This run uses the IHP SG13G2 PDK with a modified .lib file. The gates' delay, capacitance and power values were changed, so the results differ from those of the original IHP SG13G2. The other PDK files (.lef, .gds, wire RC) are unchanged.

<file path="config.mk">
export PLATFORM = ihp-sg13g2
export DESIGN_NAME = fetch_unit
export DESIGN_NICKNAME = d
export VERILOG_FILES = /design/src/rtl/fetch_pkg.sv /design/src/rtl/fetch_fifo.sv /design/src/rtl/fetch_unit.sv
export SDC_FILE = /design/constraint.sdc
export NUM_CORES = 1
export LEC_CHECK = 0
export BUFFER_PORTS_ARGS = -buffer_cell sg13g2_buf_2
export CORE_MARGIN = 20
export CORE_UTILIZATION = 60
export CTS_BUF_LIST = sg13g2_buf_8
export DETAILED_ROUTE_END_ITERATION = 8
export LIB_FILES = /design/modified/sg13g2_stdcell_typ_1p20V_25C.lib
export PLACE_DENSITY = 0.92
export SYNTH_ARGS = -nofsm -noshare
export SYNTH_HDL_FRONTEND = slang
export SYNTH_SLANG_ARGS = --single-unit
export TNS_END_PERCENT = 10
</file>
<file path="constraint.sdc">
create_clock -name clk -period 3.7 [get_ports clk]
set_input_delay 0.74 -clock clk [delete_from_list [all_inputs] [get_ports clk]]
set_output_delay 0.74 -clock clk [all_outputs]
set_load 0.05 [all_outputs]
</file>
<file path="src/rtl/fetch_pkg.sv">
// Shared types and constants for the instruction fetch stage.
// The entry struct here uses the default 32-bit widths; fetch_unit builds its own entry type from its parameters.
package fetch_pkg;

  localparam int INSTR_BYTES      = 4;
  localparam int FETCH_ADDR_WIDTH = 32;
  localparam int FETCH_DATA_WIDTH = 32;

  typedef enum logic [1:0] {
    RUN   = 2'd0,
    HALT  = 2'd1,
    FAULT = 2'd2
  } fetch_state_e;

  typedef struct packed {
    logic [FETCH_ADDR_WIDTH-1:0] pc;
    logic [FETCH_DATA_WIDTH-1:0] instr;
  } fetch_entry_t;

  // Instruction targets must sit on a word boundary.
  function automatic logic is_aligned(input logic [1:0] low_bits);
    return low_bits == 2'b00;
  endfunction

endpackage

</file>
<file path="src/rtl/fetch_fifo.sv">
// Small synchronous prefetch FIFO of fetch entries with flush and async reset.
// The head reads as all-zero while the FIFO is empty.
module fetch_fifo
  import fetch_pkg::*;
#(
  parameter int  DEPTH   = 2,
  parameter type entry_t = fetch_entry_t
) (
  input  logic   clk,
  input  logic   rst,
  input  logic   i_push,
  input  logic   i_pop,
  input  logic   i_flush,
  input  entry_t i_wr_data,
  output entry_t o_head,
  output logic   o_full,
  output logic   o_empty
);

  localparam int            PW       = $clog2(DEPTH);
  localparam logic [PW:0]   FULL_CNT = (PW+1)'(DEPTH);

  entry_t          r_mem [DEPTH];
  logic [PW-1:0]   r_wr_ptr;
  logic [PW-1:0]   r_rd_ptr;
  logic [PW:0]     r_count;

  logic            w_push;
  logic            w_pop;

  assign o_full  = (r_count == FULL_CNT);
  assign o_empty = (r_count == '0);

  // A push into a full FIFO is only legal when the head leaves in the same cycle.
  assign w_push = i_push && (!o_full || i_pop);
  assign w_pop  = i_pop && !o_empty;

  always_ff @(posedge clk or posedge rst) begin
    if (rst) begin
      r_wr_ptr <= '0;
      r_rd_ptr <= '0;
      r_count  <= '0;
    end else if (i_flush) begin
      r_wr_ptr <= '0;
      r_rd_ptr <= '0;
      r_count  <= '0;
    end else begin
      if (w_push) r_wr_ptr <= r_wr_ptr + 1'b1;
      if (w_pop)  r_rd_ptr <= r_rd_ptr + 1'b1;
      case ({w_push, w_pop})
        2'b10:   r_count <= r_count + 1'b1;
        2'b01:   r_count <= r_count - 1'b1;
        default: r_count <= r_count;
      endcase
    end
  end

  always_ff @(posedge clk) begin
    if (w_push && !i_flush) r_mem[r_wr_ptr] <= i_wr_data;
  end

  assign o_head = o_empty ? entry_t'('0) : r_mem[r_rd_ptr];

endmodule

</file>
<file path="src/rtl/fetch_unit.sv">
// Fetch stage: owns the PC, drives instruction memory, buffers fetched words
// and hands {pc, instr} to decode; handles redirects, end-of-program halt and misaligned-target faults.
module fetch_unit
  import fetch_pkg::*;
#(
  parameter int                    ADDR_WIDTH     = 32,
  parameter int                    DATA_WIDTH     = 32,
  parameter int                    PROGRAM_LENGTH = 10,
  parameter logic [ADDR_WIDTH-1:0] RESET_PC       = '0,
  parameter int                    FIFO_DEPTH     = 2
) (
  input  logic                  clk,
  input  logic                  rst,
  output logic [ADDR_WIDTH-1:0] read_address_o,
  input  logic [DATA_WIDTH-1:0] instruction_i,
  output logic                  valid_o,
  input  logic                  ready_i,
  output logic [DATA_WIDTH-1:0] instr_o,
  output logic [ADDR_WIDTH-1:0] pc_o,
  input  logic                  redirect_i,
  input  logic [ADDR_WIDTH-1:0] redirect_pc_i,
  output logic                  halted_o,
  output logic                  fault_o,
  output logic [ADDR_WIDTH-1:0] fault_pc_o,
  output fetch_state_e          state_o
);

  // Handshake to decode: the head entry transfers on a rising edge where
  // valid_o && ready_i; valid_o never depends on ready_i, and once raised it
  // stays up with stable data until accepted or flushed by a redirect.

  localparam int                    WORD_W     = ADDR_WIDTH - 2;
  localparam logic [WORD_W-1:0]     PROG_WORDS = WORD_W'(PROGRAM_LENGTH);
  localparam logic [ADDR_WIDTH-1:0] PC_STEP    = ADDR_WIDTH'(INSTR_BYTES);

  typedef struct packed {
    logic [ADDR_WIDTH-1:0] pc;
    logic [DATA_WIDTH-1:0] instr;
  } entry_t;

  logic [ADDR_WIDTH-1:0] r_pc;
  fetch_state_e          r_state;
  logic [ADDR_WIDTH-1:0] r_fault_pc;

  logic   w_in_range;
  logic   w_full;
  logic   w_empty;
  logic   w_pop;
  logic   w_push;
  entry_t w_wr_entry;
  entry_t w_head;

  assign w_in_range = (r_pc[ADDR_WIDTH-1:2] < PROG_WORDS);
  assign w_pop      = !w_empty && ready_i;
  assign w_push     = (r_state == RUN) && !redirect_i && w_in_range && (!w_full || w_pop);
  assign w_wr_entry = '{pc: r_pc, instr: instruction_i};

  fetch_fifo #(
    .DEPTH   (FIFO_DEPTH),
    .entry_t (entry_t)
  ) u_fifo (
    .clk       (clk),
    .rst       (rst),
    .i_push    (w_push),
    .i_pop     (w_pop),
    .i_flush   (redirect_i),
    .i_wr_data (w_wr_entry),
    .o_head    (w_head),
    .o_full    (w_full),
    .o_empty   (w_empty)
  );

  // Redirect outranks every state; a misaligned target parks the PC and faults.
  always_ff @(posedge clk or posedge rst) begin
    if (rst) begin
      r_pc       <= RESET_PC;
      r_state    <= RUN;
      r_fault_pc <= '0;
    end else if (redirect_i) begin
      if (is_aligned(redirect_pc_i[1:0])) begin
        r_pc    <= redirect_pc_i;
        r_state <= RUN;
      end else begin
        r_state    <= FAULT;
        r_fault_pc <= redirect_pc_i;
      end
    end else begin
      case (r_state)
        RUN: begin
          if (!w_in_range)  r_state <= HALT;
          else if (w_push)  r_pc    <= r_pc + PC_STEP;
        end
        HALT:    r_state <= HALT;
        FAULT:   r_state <= FAULT;
        default: r_state <= RUN;
      endcase
    end
  end

  assign read_address_o = r_pc;
  assign valid_o        = !w_empty;
  assign instr_o        = w_head.instr;
  assign pc_o           = w_head.pc;
  assign halted_o       = (r_state == HALT) && w_empty;
  assign fault_o        = (r_state == FAULT);
  assign fault_pc_o     = r_fault_pc;
  assign state_o        = r_state;

endmodule

</file>
<file path="ihp-sg13g2_excerpts/config.mk">
# Excerpt of ihp-sg13g2/config.mk
# A value set with ?= is a default, which the design's own settings replace.
export DONT_USE_CELLS += \
sg13g2_lgcp_1 \
sg13g2_sighold \
sg13g2_slgcp_1 \
sg13g2_dfrbp_2
export MIN_ROUTING_LAYER    ?= Metal2
export MAX_ROUTING_LAYER    ?= Metal5
</file>
<file path="ihp-sg13g2_excerpts/tech.lef">
# Excerpt of ihp-sg13g2/lef/sg13g2_tech.lef
LAYER Metal1
  TYPE ROUTING ;
  DIRECTION HORIZONTAL ;
  PITCH 0.42 ;
  WIDTH 0.16 ;
END Metal1
LAYER Metal2
  TYPE ROUTING ;
  DIRECTION VERTICAL ;
  PITCH 0.48 ;
  WIDTH 0.20 ;
END Metal2
LAYER Metal3
  TYPE ROUTING ;
  DIRECTION HORIZONTAL ;
  PITCH 0.42 ;
  WIDTH 0.20 ;
END Metal3
LAYER Metal4
  TYPE ROUTING ;
  DIRECTION VERTICAL ;
  PITCH 0.48 ;
  WIDTH 0.20 ;
END Metal4
LAYER Metal5
  TYPE ROUTING ;
  DIRECTION HORIZONTAL ;
  PITCH 0.42 ;
  WIDTH 0.20 ;
END Metal5
# Excerpt of ihp-sg13g2/lef/sg13g2_stdcell.lef
SITE CoreSite
  CLASS CORE ;
  SIZE 0.48 BY 3.78 ;
END CoreSite
</file>
<file path="ihp-sg13g2_excerpts/setRC.tcl">
# Excerpt of ihp-sg13g2/setRC.tcl
# Resistance in kohm and capacitance in pF, per um of wire. Final timing uses extracted values instead.
set_layer_rc -layer Metal2 -resistance 2.53519E-03 -capacitance 1.69121E-04
set_layer_rc -layer Metal3 -resistance 1.54329E-03 -capacitance 1.82832E-04
set_layer_rc -layer Metal4 -resistance 6.31424E-04 -capacitance 1.66454E-04
set_layer_rc -layer Metal5 -resistance 6.84051E-04 -capacitance 8.57431E-05
set_wire_rc -signal -resistance 2.07259E-03 -capacitance 1.73072E-04
set_wire_rc -clock -resistance 2.48603E-03 -capacitance 1.44812E-04
</file>
<file path="ihp-sg13g2_excerpts/modified/cells.lib">
/* Modified .lib (not the original IHP SG13G2 values) */
/* An excerpt, not the whole library; the values are the modified ones that the flow read. Cells:
   for some kinds of gate, the type with the most total area after synthesis of run 1. It also
   covers part of the worst setup path after synthesis of run 1. Some of that path's arcs have their
   delay table, with only the index points near the path's slews and loads. Where several tables fit
   an arc's edges, the slowest sets its delay; tables that set no delay on this path are left out.
   Further tables are examples, with their first few index points only. Other cells, attributes and
   tables are omitted. */
/* /design/modified/sg13g2_stdcell_typ_1p20V_25C.lib (modified) */
library (sg13g2_stdcell_typ_1p20V_25C) {
  delay_model : table_lookup;
  capacitive_load_unit (1,pf);
  leakage_power_unit : "1pW";
  time_unit : "1ns";
  voltage_unit : "1V";
  nom_voltage : 1.2;
  power_lut_template (POWER_7x7ds1) {
    variable_1 : input_transition_time;
    variable_2 : total_output_net_capacitance;
  }
  lu_table_template (TIMING_DELAY_7x7ds1) {
    variable_1 : input_net_transition;
    variable_2 : total_output_net_capacitance;
  }
  power_lut_template (passive_POWER_7x1ds1) {
    variable_1 : input_transition_time;
  }
  cell (sg13g2_a21oi_1) {
    area : 9.072;
    cell_leakage_power : 290.772;
    pin (Y) {
      direction : "output";
      function : "!((A1*A2)+B1)";
      timing () {
        related_pin : "A1";
        timing_sense : negative_unate;
        timing_type : combinational;
        cell_rise (TIMING_DELAY_7x7ds1) {
          index_1 ("0.0186, 0.0966, 0.174");
          index_2 ("0.001, 0.0234, 0.039");
          values ( \
            "0.0623906, 0.237675, 0.357419", \
            "0.0966216, 0.280845, 0.401153", \
            "0.11536, 0.317141, 0.43898" \
          );
        }
      }
    }
    pin (A1) {
      direction : "input";
      capacitance : 0.00346601;
    }
    pin (A2) {
      direction : "input";
      capacitance : 0.00350691;
    }
    pin (B1) {
      direction : "input";
      capacitance : 0.00331003;
    }
  }
  cell (sg13g2_and2_1) {
    area : 9.072;
    cell_leakage_power : 239.441;
    pin (X) {
      direction : "output";
      function : "(A*B)";
      timing () {
        related_pin : "A";
        timing_sense : positive_unate;
        timing_type : combinational;
        cell_rise (TIMING_DELAY_7x7ds1) {
          index_1 ("0.0186, 0.0966, 0.174");
          index_2 ("0.001, 0.0234, 0.039");
          values ( \
            "0.0755791, 0.153993, 0.203815", \
            "0.112275, 0.191799, 0.241534", \
            "0.136357, 0.216822, 0.266815" \
          );
        }
      }
    }
    pin (A) {
      direction : "input";
      capacitance : 0.00272054;
    }
    pin (B) {
      direction : "input";
      capacitance : 0.00271365;
    }
  }
  cell (sg13g2_buf_1) {
    area : 7.2576;
    cell_leakage_power : 316.61;
    pin (X) {
      direction : "output";
      function : "A";
    }
    pin (A) {
      direction : "input";
      capacitance : 0.00285187;
    }
  }
  cell (sg13g2_buf_8) {
    area : 23.5872;
    pin (X) {
      direction : "output";
      function : "A";
      timing () {
        related_pin : "A";
        timing_sense : positive_unate;
        timing_type : combinational;
        cell_rise (TIMING_DELAY_7x7ds1) {
          index_1 ("0.0186, 0.0966");
          index_2 ("0.001, 0.1872");
          values ( \
            "0.0497247, 0.114553", \
            "0.0833739, 0.149249" \
          );
        }
      }
    }
    pin (A) {
      direction : "input";
      capacitance : 0.0107929;
    }
  }
  cell (sg13g2_dfrbpq_1) {
    area : 48.9888;
    cell_leakage_power : 740.248;
    pin (Q) {
      direction : "output";
      function : "IQ";
      timing () {
        related_pin : "CLK";
        timing_sense : non_unate;
        timing_type : rising_edge;
        cell_rise (TIMING_DELAY_7x7ds1) {
          index_1 ("0.0186, 0.0966");
          index_2 ("0.001, 0.0234, 0.039");
          values ( \
            "0.211021, 0.299101, 0.357577", \
            "0.261742, 0.350598, 0.409231" \
          );
        }
      }
    }
    pin (CLK) {
      direction : "input";
      capacitance : 0.0026035;
      internal_power () {
        rise_power (passive_POWER_7x1ds1) {
          index_1 ("0.0186, 0.0966");
          values ( \
            "0.0181168, 0.0174832" \
          );
        }
      }
    }
    pin (D) {
      direction : "input";
      capacitance : 0.00133444;
    }
    pin (RESET_B) {
      direction : "input";
      capacitance : 0.00478146;
    }
    ff (IQ,IQN) {
      clear : "RESET_B'";
      clocked_on : "CLK";
      next_state : "D";
    }
  }
  cell (sg13g2_inv_1) {
    area : 5.4432;
    cell_leakage_power : 91.9847;
    pin (Y) {
      direction : "output";
      function : "!(A)";
      timing () {
        related_pin : "A";
        timing_sense : negative_unate;
        timing_type : combinational;
        cell_rise (TIMING_DELAY_7x7ds1) {
          index_1 ("0.0186, 0.0966, 0.174");
          index_2 ("0.001, 0.0234, 0.039");
          values ( \
            "0.0248833, 0.102725, 0.155046", \
            "0.0481984, 0.154129, 0.208534", \
            "0.0598458, 0.194846, 0.255597" \
          );
        }
      }
    }
    pin (A) {
      direction : "input";
      capacitance : 0.00378503;
    }
  }
  cell (sg13g2_mux2_1) {
    area : 18.144;
    cell_leakage_power : 719.31;
    pin (X) {
      direction : "output";
      function : "(!S*A0)+(S*A1)";
      timing () {
        related_pin : "S";
        timing_sense : negative_unate;
        timing_type : combinational;
        when : "(A0 * !A1)";
        cell_fall (TIMING_DELAY_7x7ds1) {
          index_1 ("0.0186, 0.0966");
          index_2 ("0.001, 0.0234, 0.039");
          values ( \
            "0.205138, 0.302932, 0.3564", \
            "0.254548, 0.352236, 0.405884" \
          );
        }
      }
      internal_power () {
        related_pin : "S";
        rise_power (POWER_7x7ds1) {
          index_1 ("0.0186, 0.0966");
          index_2 ("0.001, 0.0234, 0.039");
          values ( \
            "0.0120721, 0.0125783, 0.0126149", \
            "0.0119506, 0.0124312, 0.0125088" \
          );
        }
      }
    }
    pin (A0) {
      direction : "input";
      capacitance : 0.00272494;
    }
    pin (A1) {
      direction : "input";
      capacitance : 0.00282692;
    }
    pin (S) {
      direction : "input";
      capacitance : 0.0049493;
    }
  }
  cell (sg13g2_nand2_1) {
    area : 7.2576;
    pin (Y) {
      direction : "output";
      function : "!(A*B)";
      timing () {
        related_pin : "A";
        timing_sense : negative_unate;
        timing_type : combinational;
        cell_fall (TIMING_DELAY_7x7ds1) {
          index_1 ("0.0186, 0.0966");
          index_2 ("0.001, 0.0234");
          values ( \
            "0.0256269, 0.105521", \
            "0.0449915, 0.140759" \
          );
        }
      }
    }
    pin (A) {
      direction : "input";
      capacitance : 0.00256848;
    }
    pin (B) {
      direction : "input";
      capacitance : 0.00265053;
    }
  }
  cell (sg13g2_nand2b_1) {
    area : 9.072;
    cell_leakage_power : 309.969;
    pin (Y) {
      direction : "output";
      function : "!(!A_N*B)";
      internal_power () {
        related_pin : "B";
        rise_power (POWER_7x7ds1) {
          index_1 ("0.0186, 0.0966");
          index_2 ("0.001, 0.0234, 0.039");
          values ( \
            "0.0019556, 0.00210216, 0.00207708", \
            "0.00181712, 0.0019759, 0.00199903" \
          );
        }
      }
    }
    pin (A_N) {
      direction : "input";
      capacitance : 0.00199554;
    }
    pin (B) {
      direction : "input";
      capacitance : 0.00269258;
    }
  }
  cell (sg13g2_nor2_1) {
    area : 7.2576;
    pin (Y) {
      direction : "output";
      function : "!(A+B)";
      timing () {
        related_pin : "B";
        timing_sense : negative_unate;
        timing_type : combinational;
        cell_rise (TIMING_DELAY_7x7ds1) {
          index_1 ("0.0186, 0.0966");
          index_2 ("0.001, 0.0234");
          values ( \
            "0.0333171, 0.157811", \
            "0.0548192, 0.190997" \
          );
        }
      }
    }
    pin (A) {
      direction : "input";
      capacitance : 0.00370963;
    }
    pin (B) {
      direction : "input";
      capacitance : 0.00356125;
    }
  }
  cell (sg13g2_nor2b_1) {
    area : 9.072;
    cell_leakage_power : 346.486;
    pin (Y) {
      direction : "output";
      function : "!(A+!B_N)";
    }
    pin (A) {
      direction : "input";
      capacitance : 0.00356665;
    }
    pin (B_N) {
      direction : "input";
      capacitance : 0.00276443;
    }
  }
  cell (sg13g2_nor4_2) {
    area : 21.7728;
    pin (Y) {
      direction : "output";
      function : "!(A+B+C+D)";
      timing () {
        related_pin : "B";
        timing_sense : negative_unate;
        timing_type : combinational;
        cell_rise (TIMING_DELAY_7x7ds1) {
          index_1 ("0.0186, 0.0966, 0.174");
          index_2 ("0.001, 0.0468");
          values ( \
            "0.100018, 0.358336", \
            "0.123866, 0.383434", \
            "0.139387, 0.403393" \
          );
        }
      }
    }
    pin (A) {
      direction : "input";
      capacitance : 0.00702583;
    }
    pin (B) {
      direction : "input";
      capacitance : 0.00697494;
    }
    pin (C) {
      direction : "input";
      capacitance : 0.00691991;
    }
    pin (D) {
      direction : "input";
      capacitance : 0.00675144;
    }
  }
  cell (sg13g2_o21ai_1) {
    area : 9.072;
    cell_leakage_power : 264.678;
    pin (Y) {
      direction : "output";
      function : "!((A1+A2)*B1)";
      timing () {
        related_pin : "A1";
        timing_sense : negative_unate;
        timing_type : combinational;
        cell_rise (TIMING_DELAY_7x7ds1) {
          index_1 ("0.0186, 0.0966, 0.174");
          index_2 ("0.001, 0.0234");
          values ( \
            "0.0929097, 0.310842", \
            "0.132534, 0.355884", \
            "0.158299, 0.394433" \
          );
        }
      }
    }
    pin (A1) {
      direction : "input";
      capacitance : 0.00448416;
    }
    pin (A2) {
      direction : "input";
      capacitance : 0.004443;
    }
    pin (B1) {
      direction : "input";
      capacitance : 0.00426881;
    }
  }
  cell (sg13g2_or2_1) {
    area : 9.072;
    cell_leakage_power : 327.451;
    pin (X) {
      direction : "output";
      function : "(A+B)";
      timing () {
        related_pin : "A";
        timing_sense : positive_unate;
        timing_type : combinational;
        cell_rise (TIMING_DELAY_7x7ds1) {
          index_1 ("0.0186, 0.0966, 0.174");
          index_2 ("0.001, 0.0234");
          values ( \
            "0.0772224, 0.167607", \
            "0.128137, 0.219238", \
            "0.160971, 0.253264" \
          );
        }
      }
    }
    pin (A) {
      direction : "input";
      capacitance : 0.00281437;
    }
    pin (B) {
      direction : "input";
      capacitance : 0.00261872;
    }
  }
  cell (sg13g2_tiehi) {
    area : 7.2576;
    cell_leakage_power : 110.326;
    pin (L_HI) {
      direction : "output";
      function : "1";
    }
  }
  cell (sg13g2_xnor2_1) {
    area : 14.5152;
    cell_leakage_power : 356.424;
    pin (Y) {
      direction : "output";
      function : "!(A^B)";
      timing () {
        related_pin : "A";
        timing_sense : non_unate;
        timing_type : combinational;
        cell_rise (TIMING_DELAY_7x7ds1) {
          index_1 ("0.0186, 0.0966");
          index_2 ("0.001, 0.0234");
          values ( \
            "0.0734347, 0.25166", \
            "0.110616, 0.295087" \
          );
        }
      }
    }
    pin (A) {
      direction : "input";
      capacitance : 0.00567801;
    }
    pin (B) {
      direction : "input";
      capacitance : 0.00513919;
    }
  }
}
</file>
Results with the modified .lib:
### Word level (Yosys, flattened, before mapping)

Memory sizes are Yosys's and may differ from the RTL's.
Index checks and enable logic that the tools add are counted.
Widths: inputs -> output; s select.

* bits in registers: 70
* memory bits (read-only): 0
* memories kept: 1
* output and inout port bits: 133
* logic and storage cells: 62
* RAM bits: 128
* latch bits: 0

Memories
* u_fifo.r_mem: words 2, bits a word 64, rd ports 1, clocked after Yosys merged registers in 0, write ports 1, line fetch_fifo.sv:23 `entry_t r_mem [DEPTH];`

* reductions and logical operators: 23
* $mul: 0
* divide/modulo/power cells: 0
* equality and inequality tests: 7
* $lt $le $gt $ge: 1
* bitwise operators: 1
* shift operators: 0
* add/sub/neg operators: 5
* multiplexer cells: 18

Operators by type and width (count)
* $mux 32: 5
* $mux 64: 1
* $add 32x3->32 const B: 1
* $lt 30x4->1 const B: 1
* $reduce_bool 2->1: 5
* $logic_and 1x1->1: 8
* $mux 2: 4
* $eq 2x2->1 const B: 3
* $logic_not 2->1: 3
* $mux 1: 6
* $pmux 2 s3: 1
* $eq 2x1->1 const B: 2
* $pmux 2 s2: 1
* $reduce_and 4->1: 1
* $logic_not 1->1: 3
* $ne 3x3->1 const B: 1
* $reduce_bool 3->1: 1
* $add 1x1->1 const B: 2
* $add 2x1->2 const B: 1
* $ne 2x1->1 const B: 1
* $reduce_and 2->1: 1
* $sub 2x1->2 const B: 1
* $logic_or 1x1->1: 1
* $not 1->1: 1

### Longest topological paths before layout

Gate-level depths: netlist of run 1.

* depth in word-level cells: 9
* gate-level depth with buffers: 8
* mapped depth without buffers: 5

### Modules after synthesis

Synthesis of run 1 repeated with hierarchy kept, for this count alone.

* cell total of the unflattened synthesis: 749
* area, all modules: 16739.4 um2

By module, submodules not included
* fetch_fifo: times used 1, cells each 518, sequential area each 6466.5 um2, area an instance 11530.5 um2
* fetch_unit: times used 1, cells each 231, sequential area each 3233.3 um2, area an instance 5208.8 um2

### Least setup slack after synthesis of run 1

OpenSTA, ideal clock, no wires.

* kind: input port to flip-flop
* start point: input port redirect_i
* end point: memory u_fifo.r_mem[0][34] in the netlist's numbering
* library setup time: 0.179 ns
* stages on the path: 7
* setup slack: 1.788 ns
* path buffers: 2
* required time: 3.521 ns
* data arrival time: 1.733 ns
* cell sequence: nor2_1 -> nand2_1 -> nor4_2 -> nor2b_2 -> buf_8 -> buf_8 -> mux2_1

* word-level cells in the longest chain between the ends: 8

Ends and longest elaborated chain
* start: declaration: line fetch_unit.sv:20 `input logic redirect_i,`
* $logic_not 1->1 *: line fetch_fifo.sv:59, fetch_unit.sv:55
* $logic_and 1x1->1 (3 in a row): line fetch_unit.sv:55 `assign w_push = (r_state == RUN) && !redirect_i && w_in_range && (!w_full || w_pop);`
* $logic_and 1x1->1: line fetch_fifo.sv:35 `assign w_push = i_push && (!o_full || i_pop);`
* $logic_and 1x1->1 *: line fetch_fifo.sv:59 `if (w_push && !i_flush) r_mem[r_wr_ptr] <= i_wr_data;`
* $mux 1 *: line fetch_fifo.sv:59
* $mux 1 (not written as such) *: line fetch_fifo.sv:59
* end: declaration: line fetch_fifo.sv:23

Mark *: on every way between the ends. The rest lies on a longest branch, timed or not.

### Worst setup path in the final report of run 1

* start point: register u_fifo.r_count[1]
* end point: output port pc_o[27]

* word-level cells in the longest chain between the ends: 2

Ends and longest elaborated chain
* start: declaration: line fetch_fifo.sv:26 `logic [PW:0] r_count;`
* start signal: assignment: line fetch_fifo.sv:51 `2'b10: r_count <= r_count + 1'b1;`
* start signal: assignment: line fetch_fifo.sv:52 `2'b01: r_count <= r_count - 1'b1;`
* start signal: assignment: line fetch_fifo.sv:53 `default: r_count <= r_count;`
* $logic_not 2->1: line fetch_fifo.sv:32 `assign o_empty = (r_count == '0);`
* $mux 64: line fetch_fifo.sv:62 `assign o_head = o_empty ? entry_t'('0) : r_mem[r_rd_ptr];`
* end: declaration: line fetch_unit.sv:19 `output logic [ADDR_WIDTH-1:0] pc_o,`

Every way passes these cells.

### Cells and area after synthesis of run 1, for the excerpt's cell types

Instances and area
* dfrbpq_1: count 198, total area 9699.8 um2
* mux2_1: count 131, total area 2376.9 um2
* nand2b_1: count 68, total area 616.9 um2
* a21oi_1: count 66, total area 598.8 um2
* nand2_1: count 77, total area 558.8 um2
* and2_1: count 29, total area 263.1 um2
* nor2b_1: count 29, total area 263.1 um2
* buf_1: count 33, total area 239.5 um2
* buf_8: count 8, total area 188.7 um2
* o21ai_1: count 10, total area 90.7 um2
* inv_1: count 11, total area 59.9 um2
* nor2_1: count 8, total area 58.1 um2
* xnor2_1: count 2, total area 29.0 um2
* nor4_2: count 1, total area 21.8 um2
* or2_1: count 1, total area 9.1 um2
* tiehi: count 1, total area 7.3 um2
* types not in the excerpt (11): count 33, total area 355.5 um2
* all cells: count 706, total area 15436.8 um2

### Cell delays on the worst setup path before layout of run 1

OpenSTA, ideal clock, no wires.

* kind: input port to flip-flop
* input arrival: 0.7400 ns

Arc by arc
* nor2_1: pins B -> Y, edge in and out fall -> rise, input transition 0.0000 ns, fanout 2, output load 0.0054 pF, arc delay 0.0521 ns, arrival at the output 0.7921 ns
* nand2_1: pins A -> Y, edge in and out rise -> fall, input transition 0.0844 ns, fanout 2, output load 0.0107 pF, arc delay 0.0823 ns, arrival at the output 0.8745 ns
* nor4_2: pins B -> Y, edge in and out fall -> rise, input transition 0.0702 ns, fanout 8, output load 0.0298 pF, arc delay 0.2789 ns, arrival at the output 1.1534 ns
* nor2b_2: pins B_N -> Y, edge in and out rise -> rise, input transition 0.2908 ns, fanout 1, output load 0.0110 pF, arc delay 0.1877 ns, arrival at the output 1.3410 ns
* buf_8: pins A -> X, edge in and out rise -> rise, input transition 0.0674 ns, fanout 10, output load 0.0739 pF, arc delay 0.0964 ns, arrival at the output 1.4374 ns
* buf_8: pins A -> X, edge in and out rise -> rise, input transition 0.0456 ns, fanout 10, output load 0.0500 pF, arc delay 0.0785 ns, arrival at the output 1.5160 ns
* mux2_1: pins S -> X, edge in and out rise -> fall, input transition 0.0348 ns, fanout 1, output load 0.0013 pF, arc delay 0.2169 ns, arrival at the output 1.7328 ns

* data arrival time: 1.7328 ns
* required time: 3.5207 ns
* setup slack: 1.7878 ns

Results with the modified .lib:
==> impl.org, run 1 <==
** Floorplan
- The floorplan step set the die width to 200 µm.
- 201 I/O pins were placed.
- Tap insertion was completed with 0 tapcells.
- Number of core rows :: 41
- The die is 200 µm tall.
- The initial utilization of the core area, before any placement, comes to 0.623.
- The floorplan step defined a die boundary enclosing 40200 µm².
- Area of the core region :: 24800 µm²

** Yosys
- Gate Count Post-Synth :: 706
- The biggest area contributor in the post-synthesis netlist is dfrbpq_1.
- Avg Synthesized Cell Area :: 21.9 µm²
- Sequential cell area fraction in the yosys report :: 0.628
- Fraction of synthesized cell area taken by the top area cell type :: 0.628
- In this run the cell area of the synthesized design comes to 15400 µm².
- The number of different library cells used by synthesis comes to 27.
- Main area contributors after synthesis :: dfrbpq_1 (63%), mux2_1 (15%), nand2b_1 (4.0%)
- For this run, the number of Yosys warnings is 1.
- Synth Register Bits :: 198

** Outcome
- The run finished, with violations left.
- The final reports fail on fanout limit.

** Worst setup path
- Worst reg2reg path startpoint :: read_address_o[3]
- Worst Path Buf+Inv :: 5
- Worst Path Required :: 2.96 ns
- Peak per-stage delay on the critical path :: 0.29 ns
- The worst setup path is of the flip-flop to output pin kind.
- WP data arrival :: 1.77 ns
- The worst register-to-register path ends at u_fifo.r_mem[0][4].
- Timing startpoint of the critical path :: u_fifo.r_count[1]
- Endpoint type of the worst setup path :: output pin
- Walking the worst path, the cells encountered are nor2_1 -> buf_1 -> buf_1 -> buf_1 -> buf_1 -> a21oi_1 -> buf_2.
- Along the worst path, the maximum fanout reaches 8.
- Grouping stages by cell kind, the critical path spends the most delay in buffers and inverters.
- Category of the worst setup path launch point :: flip-flop
- By instance count, the cell type seen most on the critical path is buf_1.
- Counting cells, the worst reg-to-reg path comes to 8.
- Reg2reg setup slack :: 1.35 ns
- Slowest library cell on the worst path :: dfrbpq_1

** Drt
- Dividing the detail-routed wire length by the instance count gives 26.8 µm.
- Wires add up to 29700 µm.
- The first TritonRoute pass finished after 4 iterations.
- In this run, the number of DRC markers left after iteration 0 of detailed routing was 306.
- Detailed-route vias per instance :: 5.37
- Metal2 layer wirelength in the final routing :: 15700 µm
- The detailed router placed 5964 vias in this run.
- The count of nets left with antenna violations once routing finished came out at 0.
- Routed signal wires occupy layers up through Metal4.
- Residual DRC :: 0
- Wire segments on Metal4 add up to 533 µm in the final route.
- After detailed routing, the Metal3 layer carries 13500 µm of wire.

** Clock network
- Clock Path Buffers :: 3
- Post-CTS repair changed the size of 0 cells.
- Root cell of the clock tree :: buf_8
- Number of levels the H-tree was split into :: 5
- TritonCTS built the clock tree.
- For the worst-skew pair, the clock arrives at the later sink with an insertion delay of 0.28 ns.
- After clock tree synthesis, the flow added hold-fix buffers numbering 0.
- Total CTS buffers :: 49
- Once the clock tree was built, the setup fixing pass inserted 0 buffers.
- TritonCTS Sinks :: 198
- Clock-pin slew reported for the worst setup and hold paths after clock tree synthesis :: 0.02 ns

** Layout
- Share of final-layout standard cells stronger than drive strength 1 :: 0.226
- Non-Filler Cell Area, Final :: 19400 µm²
- Total of fill cells in the finished design :: 908
- Layout-stage area growth over the synthesis result :: 25.5%
- For this run, the post-layout net count is 1174.
- Count of non-filler cells in the finished layout :: 1110
- The repair_antennas step left the layout with diodes totalling 0.

** STA
- Tcrit/Tclk final :: 0.677
- The final-report hold violation count is 0.
- Max-fanout violation count :: 1
- Setup violations remaining at the end of the flow were counted as 0.
- The worst path meets setup with 1.19 ns of slack.
- Max_slew headroom :: 0.748
- Timing would allow up to 399 MHz.
- RSZ-0062 raised after global routing :: false
- The max-slew violation count is 0.
- The worst path needs 2.51 ns of the cycle, external delays included.
- Setup total negative slack on the finished layout was measured at 0 ns.
- For the pin with the worst max-slew slack, the measured transition is 0.632 ns.
- Fin Clk Skew :: 0.00572 ns

** Power
- Cell Pwr Density :: 356 nW/µm²
- Of the total power, the share spent switching nets is 0.135.
- NetSw :: 934 µW
- Sequential power share :: 0.723
- Internal power comes to 5960 µW.
- Max VDD drop :: 3.30 mV
- The share of total power dissipated in the clock network is 0.217.
- Post-route total power :: 6900 µW
- Of the total power, combinational logic draws 0.060.
- Cell leakage power :: 1.00 µW

** Job
- Across the run, the number of max-cap violations was 0.

** Global routing
- GRT overflow :: 0
- Initial antenna violation count :: 0
- The first global-routing pass estimated 44900 µm of wire.
- The via count of the first global-routing pass was 6341.
- Pin count of the biggest net entering global routing :: 17
- Overall global routing resource usage :: 0.0986

** Placed design
- Setup slack at placement :: 1.13 ns
- In this run the cell area measured after placement is 18200 µm².
- Number of buffer cells added on primary ports :: 200
- Half-perimeter wire length after placement :: 23000 µm
- Inst Count DP :: 1055
- RD Place Congestion :: 0.625

** Hold path
- The min-delay analysis places its worst path in the category flip-flop to flip-flop.
- For hold timing, the worst endpoint is u_fifo.r_mem[0][39].
- Cell depth of the worst hold path :: 1
- The startpoint identified for the worst hold timing path is u_fifo.r_mem[0][39].
[worst max-delay path by stage]
stage                                      to  slack, ns  depth (start not counted)
final                                pc_o[27]       1.19                          7
after global routing                 pc_o[27]       1.05                          7
after CTS                            pc_o[27]       1.13                          7
after detailed placement  u_fifo.r_mem[0][15]       1.13                          9
after global placement    u_fifo.r_mem[0][13]       1.21                          9
after floorplan                 fault_pc_o[0]       1.21                          1
[state kept, by name, indices dropped and copies added (netlist names)]
signal,flops
state_o,2
read_address_o,32
u_fifo.r_mem,128
u_fifo.r_wr_ptr,1
u_fifo.r_rd_ptr,1
u_fifo.r_count,2
fault_pc_o,32
[synthesized netlist by cell type]
master / count
nand4_1: 3
and2_1: 29
nor2b_1: 29
a221oi_1: 2
nand2_1: 77
a21oi_1: 66
o21ai_1: 10
xnor2_1: 2
nor3_1: 7
nand3_1: 2
a21o_1: 1
a22oi_1: 4
inv_1: 11
buf_1: 33
nor2b_2: 1
nor4_2: 1
nor2_1: 8
mux2_1: 131
nand2b_1: 68
buf_2: 4
nand3b_1: 1
buf_4: 2
dfrbpq_1: 198
buf_8: 8
nor4_1: 6
tiehi: 1
or2_1: 1
[power by group through the flow]
stage	clock (µW)	sequential [µW]	combinational (µW)
6_report	1490	4990	417
4_1_cts	1510	4990	414
3_3_place_gp	0	5010	407
2_1_floorplan	0	5160	124
3_5_place_dp	0	5010	415
5_1_grt	1600	4990	437
[cells in the final DEF (no fill, tap or decap), types with 49 or more instances in the layout]
master and instances:
a21oi_1 66, nand2b_1 68, buf_8 49, buf_2 200
mux2_1 131, buf_1 69, tiehi 128, dfrbpq_1 198
nand2_1 77
[per-layer routing]
layer	up-vias	track usage
Metal5	-	0
Metal4	0	0.000557
Metal3	96	0.159
Metal2	2650	0.244
Metal1	3218	-
[through the flow]
step            util  hold slack, ns
2_1_floorplan      -           0.323
3_3_place_gp   0.734           0.335
3_5_place_dp   0.734           0.340
4_1_cts        0.782           0.349
5_1_grt        0.782           0.357
6_report       0.782           0.346
[cells by family (layout without fill, tap and decap cells)]
logic type             after synthesis  in the layout  synth area share
AND/OR/NAND/NOR                    233            233             0.129
flip-flops                         198            198             0.628
multiplexers                       131            131             0.154
AO/OA/AOI/OAI                       83             83            0.0502
buffers and inverters               58            335            0.0358
XOR/XNOR                             2              2           0.00188
other                                1            128          0.000470
[layout make-up]
class | count | area [µm²] | share of cell area
Timing Repair Buffer | 269 | 2320 | 0.120
Clock buffer | 49 | 1160 | 0.0597
Multi-Input combinational cell | 449 | 5180 | 0.267
Sequential cell | 198 | 9700 | 0.501
Tie cell | 128 | 929 | 0.0480
Inverter | 11 | 59.9 | 0.00309
Clock inverter | 6 | 32.7 | 0.00169
No activity file was read; power rests on OpenSTA's default activity.
==> inputs of run 2 (changes only) <==
Settings changed: CORE_UTILIZATION 60 to 55, PLACE_DENSITY 0.92 to 0.86.
Clock period 3.7 ns to 2.4 ns, I/O delays scaled along.
Results with the modified .lib:
==> impl.org, run 2 (same netlist as run 1, synthesis figures left out) <==
** Drt
- The DRC violation total after the first TritonRoute iteration was 268 (-12%).
- The mean routed wirelength per cell is 26.4 µm (-1.4%).
- Total Metal3 wirelength after detailed routing :: 14000 µm (+3.7%)
- Wire length on Metal4 :: 397 µm (-26%)
- Detailed-route vias per instance :: 5.30 (-1.4%)
- The total DRC errors in the routed layout is 0 (unchanged).
- Total wirelength of the detailed-routed design :: 29700 µm (-0.19%)
- Metal2 layer wirelength in the final routing :: 15300 µm (-2.7%)
- The length of the first detailed-routing pass in iterations was 4 (unchanged).
- Post-route antenna net violation count :: 0 (unchanged)
- Via count :: 5954 (-0.17%)

** Clock network
- CTS placed an instance of buf_8 at the clock tree root.
- Post-CTS Resized :: 0 (unchanged)
- Total CTS buffers :: 49 (unchanged)
- The cts-stage hold buffer count was 0 (unchanged).
- The clock insertion delay at the later pin of the skew report came to 0.29 ns (about the same).
- TritonCTS clock tree :: built
- The number of buffers added for setup after CTS is 0 (unchanged).
- The register clock-pin slew on the reported worst setup and hold paths was 0.02 ns (about the same).
- The deepest level of the CTS H-tree is 5 (unchanged).
- The number of sinks on the clock net came to 198 (unchanged).
- The maximum count of clock buffers along a single path was 3 (unchanged).

** Placed design
- RD Place Congestion :: 0.610 (-2.5%)
- The number of input and output port buffers inserted was 200 (unchanged).
- The placed wire-length estimate is 23200 µm (+1.2%).

** Global routing
- The global-route wire length before repair was 44800 µm (-0.29%).
- GRT overflow :: 0 (unchanged)
- The number of antenna violations at the first check in global routing is 0 (unchanged).
- The via count of the first global-routing pass came to 6454 (+1.8%).
- Pin count of the biggest net entering global routing :: 17 (unchanged)
- Overall global routing resource usage :: 0.0917 (-0.00693)

** STA
- The actual slew at the worst max-slew pin came to 0.385 ns (-0.247 ns).
- The minimum hold slack is 0.344 ns (-0.00184 ns).
- Setup repair after global routing left no endpoint under its margin.
- Tcrit/Tclk final :: 0.850
- Number of hold violations in the final report :: 0 (unchanged)
- Finish-stage setup viols :: 0 (unchanged)
- The worst slew margin relative to its limit was 0.846 (+0.0983).
- The number of max-fanout violations in the final report came to 1 (unchanged).
- The accumulated negative setup slack came to 0 ns (unchanged).
- Fin Clk Skew :: 0.0152 ns (+0.00949 ns)
- The smallest clock period supported by the final layout is computed as 2.04 ns.
- The max-slew violation count came to 0 (unchanged).
- Maximum achievable frequency :: 490 MHz

** Outcome
- The checks that failed: fanout limit.
- Status :: complete, but fails checks

** Worst setup path
- Worst Path Buf+Inv :: 3 (-2)
- In this design, the largest share of critical-path delay is due to buffers and inverters.
- Worst path most repeated cell :: buf_1
- Worst path cell trace :: nor2_1 -> buf_1 -> buf_1 -> a21oi_1 -> buf_2
- The data arrival time of the critical path came to 1.56 ns (-0.21 ns).
- Worst Path Required :: 1.92 ns (-1.04 ns)
- Peak fanout along the critical path :: 8 (unchanged)
- The worst setup path is captured at an output pin.
- Slowest library cell on the worst path :: nor2_1
- WS Path Type :: flip-flop to output pin
- Peak per-stage delay on the critical path :: 0.32 ns (+0.03 ns)
- Category of the worst setup path launch point :: flip-flop

** Floorplan
- The die width was 208 µm (+3.6%).
- The placement row count was 43 (+4.9%).
- The floorplan core area was 27200 µm² (+9.6%).
- The effective utilization at floorplan came to 0.569 (-0.0546).
- The die outline area is 43100 µm² (+7.2%).
- The height of the chip came to 208 µm (+3.6%).
- Io pins :: 201 (unchanged)
- Tap cells :: 0 (unchanged)

** Layout
- # nets final :: 1188 (+1.2%)
- Most flop-heavy register :: u_fifo.r_mem
- Layout-stage area growth over the synthesis result :: 26.2%
- Share of final-layout standard cells stronger than drive strength 1 :: 0.227 (+0.000742)
- Leaving out fill and tap cells, the most frequent cell in the layout is buf_2.
- The number of flip-flops under the largest register name is 128 (unchanged).
- ANT cells :: 0 (unchanged)
- In the layout the commonest cells are buf_2 (203), dfrbpq_1 (198), mux2_1 (131).

** Power
- Post-route total power :: 10600 µW (+54%)
- The total leakage power is 1.25 µW (+25%).
- The largest voltage drop on the vdd net came to 6.00 mV (+82%).
- The power density over the cells is 545 nW/µm² (+53%).

** Job
- Number of max-cap violations :: 0 (unchanged)

** Hold path
- In this run the worst hold path is classified as flip-flop to flip-flop.
[run 2: cell count changes in the layout (fill, tap and decap cells not counted), sizes merged]
cell  previous run  this run
buf            318       332
[run 2: layout make-up]
cell class              count  area (µm²)
clock buffers              49        1160
clock inverters             6        32.7
fillers                  1130        7670
inverters                  11        59.9
multi-input cells         449        5180
flip-flops and latches    198        9700
tie cells                 128         929
repair buffers            283        2430
[run 2: per-stage QoR]
| step | utilization | std cells | instance area, µm² | setup slack [ns] |
|---|---|---|---|---|
| finish | 0.718 | 1124 | 19500 | 0.360 |
| global route | 0.718 | 1124 | 19500 | 0.186 |
| CTS | 0.718 | 1124 | 19500 | 0.323 |
| detailed placement | 0.674 | 1069 | 18300 | 0.428 |
| global placement | 0.674 | 1069 | 18300 | 0.479 |
| floorplan | - | 833 | 16400 | 0.168 |
[run 2: path summary, 6_finish.rpt]
kind	start	slack, ns	depth (start not counted)	to
max in group asynchronous	rst	1.38	4	read_address_o[22]
hold / removal	u_fifo.r_mem[0][51]	0.34	1	u_fifo.r_mem[0][51]
hold reg to reg	u_fifo.r_mem[0][51]	0.34	1	u_fifo.r_mem[0][51]
min in group asynchronous	rst	0.55	2	read_address_o[0]
setup reg to reg	read_address_o[10]	0.44	7	u_fifo.r_mem[0][20]
setup / recovery	u_fifo.r_count[0]	0.36	5	instr_o[0]
[run 2: metal layers]
| metal | global-route usage | vias to the layer above | share of wire |
|---|---|---|---|
| Metal1 | - | 3234 | - |
| Metal2 | 0.220 | 2665 | 0.51 |
| Metal3 | 0.153 | 55 | 0.47 |
| Metal4 | 0.000521 | 0 | 0.013 |
| Metal5 | 0 | - | 0 |
[run 2: where the power goes]
part / switching, µW / internal (µW)
Combinational: 417 / 221
Sequential: 84.8 / 7600
Clock: 927 / 1370
Total: 1430 / 9190
==> inputs of run 3 (changes only) <==
Settings changed: CORE_UTILIZATION 55 to 50, PLACE_DENSITY 0.86 to 0.82.
Clock period 2.4 ns to 1.8 ns, I/O delays scaled along.
Results with the modified .lib:
==> impl.org, run 3 (same netlist as run 1, synthesis figures left out) <==
** STA
- Maximum achievable frequency :: 593 MHz
- Finish-stage setup viols :: 0 (unchanged)
- The worst path in the final design needs a cycle of 1.69 ns, including I/O delays and setup.
- Max_slew headroom :: 0.883 (+0.0363)
- Transition time of the tightest slew-check pin :: 0.294 ns (-0.0909 ns)
- Max-slew violation count :: 0 (unchanged)
- RSZ-0062 raised after global routing :: true
- Final hold slack :: 0.305 ns (-0.0393 ns)
- The final-report hold violation count was 0 (unchanged).
- Crit path setup slack, layout :: 0.112 ns (-0.248 ns)
- The number of max-fanout violations in the final report was 1 (unchanged).
- Dividing the final minimum period by the clock period gives 0.938.
- Fin Clk Skew :: 0.00584 ns (-0.00938 ns)

** Layout
- The area growth from synthesis to layout is 28.9%.
- Commonest cells after routing, fill and taps aside :: buf_2 (217), dfrbpq_1 (195), mux2_1 (131)
- The antenna diode count is 0 (unchanged).
- The share of final-layout standard cells stronger than drive strength 1 was 0.254 (+0.0271).
- Final core utilization :: 0.668 (-0.0496)
- More flip-flops sit in one register than any other, and that register is u_fifo.r_mem.
- Max FFs per register :: 128 (unchanged)
- # nets final :: 1210 (+1.9%)
- Most common library cell in the layout ignoring fill and taps :: buf_2

** Clock network
- The maximum count of clock buffers along a single path is 3 (unchanged).
- The clock insertion delay at the later pin of the skew report came to 0.28 ns (about the same).
- Clock-pin slew reported for the worst setup and hold paths after clock tree synthesis :: 0.03 ns (about the same)
- The number of buffers created by CTS came to 49 (unchanged).
- Number of levels the H-tree was split into :: 5 (unchanged)
- TritonCTS built the clock tree.
- The cts-stage hold buffer count is 0 (unchanged).
- Root cell of the clock tree :: buf_8
- The number of sinks on the clock net is 198 (unchanged).

** Hold path
- For hold timing, the worst endpoint is read_address_o[8].
- In this run the most critical hold path is launched from redirect_pc_i[8].
- In this run the worst hold path is classified as primary input to flip-flop.
- The worst hold path depth was 3 (+2).

** Placed design
- The placed wire-length estimate came to 23500 µm (+1.3%).
- Number of buffer cells added on primary ports :: 200 (unchanged)
- The final RePlAce weighted congestion was 0.618 (+1.4%).
- The setup slack at placement was 0.0176 ns (-0.410 ns).

** Global routing
- The routing usage on Metal3 is 0.149 (-0.00423).
- Wire length of the first global-routing pass :: 45000 µm (+0.48%)
- The maximum number of pins on one net before global-route repair came to 17 (unchanged).
- The global routing stage identified its most utilized layer as Metal2.
- The global routing usage on Metal4 is 0.00460 (+0.00408).
- The via count of the first global-routing pass is 6562 (+1.7%).
- The global-route congestion overflow total came to 0 (unchanged).
- The number of antenna violations at the first check in global routing is 0 (unchanged).
- The total global-route track usage was 0.0851 (-0.00657).
- The global-route Metal2 utilization came to 0.191 (-0.0287).

** Floorplan
- Die span in x :: 216 µm (+3.9%)
- Starting Density :: 0.518 (-0.0506)
- Chip Height :: 216 µm (+3.9%)
- Die ar. :: 46500 µm² (+8.0%)
- Number of core rows :: 45 (+4.7%)
- The floorplan core area came to 29800 µm² (+9.8%).
- Tap cells :: 0 (unchanged)
- The number of top-level pins was 201 (unchanged).

** Worst setup path
- The depth of the worst register-to-register path is 8 (+1).
- The critical path in this run is classified as flip-flop to output pin.
- The critical path data required time was 1.44 ns (-0.48 ns).
- The worst register-to-register path ends at u_fifo.r_mem[0][15].
- Peak fanout along the critical path :: 8 (unchanged)
- Reg2reg setup slack :: 0.12 ns (-0.32 ns)
- Endpoint type of the worst setup path :: output pin
- Category of the worst setup path launch point :: flip-flop
- WP data arrival :: 1.33 ns (-0.23 ns)
- In this run the critical register-to-register path is launched from read_address_o[10].

** Drt
- The length of the first detailed-routing pass in iterations was 4 (unchanged).
- Via count :: 5917 (-0.62%)
- The post-route antenna net violation count is 0 (unchanged).
- Number of violations reported at the end of detailed-routing iteration 0 :: 160 (-40%)
- Detailed-route vias per instance :: 5.16 (-2.5%)
- Total wirelength of the detailed-routed design :: 29700 µm (+0.17%)
- The mean routed wirelength per cell is 26.0 µm (-1.8%).
- The total DRC errors in the routed layout was 0 (unchanged).

** Power
- The largest voltage drop on the vdd net came to 9.44 mV (+57%).
- Cell Pwr Density :: 713 nW/µm² (+31%)
- Cell leakage power :: 1.55 µW (+24%)

** Outcome
- Failing checks :: fanout limit
- Status :: complete, but fails checks

** Job
- Number of max-cap violations :: 0 (unchanged)
==> run 3: changes by cell type in the layout (fill, tap and decap cells not counted), sizes merged <==
cell / before / now
buf: 332 / 354
==> run 3: final cells by class <==
class	instances	area [µm²]
inverter	11	61.7
clock inverter	6	32.7
sequential	198	9710
clock buffer	49	1160
timing repair buffer	305	2830
tie	128	929
multi-input combinational	449	5190
fill	1343	9900
==> run 3: repair_timing <==
item / 4_1_cts / 5_1_grt
pin swaps: 1 / 5
endpoints found under the setup margin: 32 / 101
setup buffers: 2 / 7
cloned: 0 / 0
resized for setup: 7 / 18
==> run 3: where the power goes <==
group	internal [µW]	switching (µW)
clock	1830	1240
combinational	307	583
sequential	10100	99.7
total	12300	1930
==> run 3: through the flow <==
| stage | instances | setup TNS, ns | area (µm²) | total power, µW |
|---|---|---|---|---|
| after floorplan | 833 | 0 | 16400 | 10900 |
| after global placement | 1080 | 0 | 18500 | 11200 |
| after detailed placement | 1082 | 0 | 18500 | 11200 |
| after CTS | 1139 | 0 | 19800 | 14200 |
| after global routing | 1146 | -0.0140 | 19900 | 14500 |
| final | 1146 | 0 | 19900 | 14200 |
==> run 3: routing by layer <==
| layer | vias up | routed length, µm |
|---|---|---|
| Metal3 | 77 | 14100 |
| Metal5 | - | 61 |
| Metal2 | 2550 | 14900 |
| Metal1 | 3288 | - |
| Metal4 | 2 | 657 |
==> run 3: worst max-delay path, stage by stage, from the launching register on <==
cell and delay [ns]:
dfrbpq_2 0.27, nor2_2 0.11, buf_4 0.13, buf_2 0.07
buf_2 0.09, buf_4 0.11, buf_1 0.07, a21oi_1 0.05
buf_2 0.14
==> run 3: worst max-delay path by stage <==
stage | from | endpoint | depth (start not counted)
final | u_fifo.r_count[1] | pc_o[31] | 8
after global routing | u_fifo.r_rd_ptr | instr_o[24] | 6
after CTS | read_address_o[3] | u_fifo.r_mem[1][18] | 8
after detailed placement | read_address_o[21] | u_fifo.r_mem[1][17] | 9
after global placement | read_address_o[3] | u_fifo.r_mem[1][62] | 9
after floorplan | state_o[0] | u_fifo.r_mem[0][34] | 7
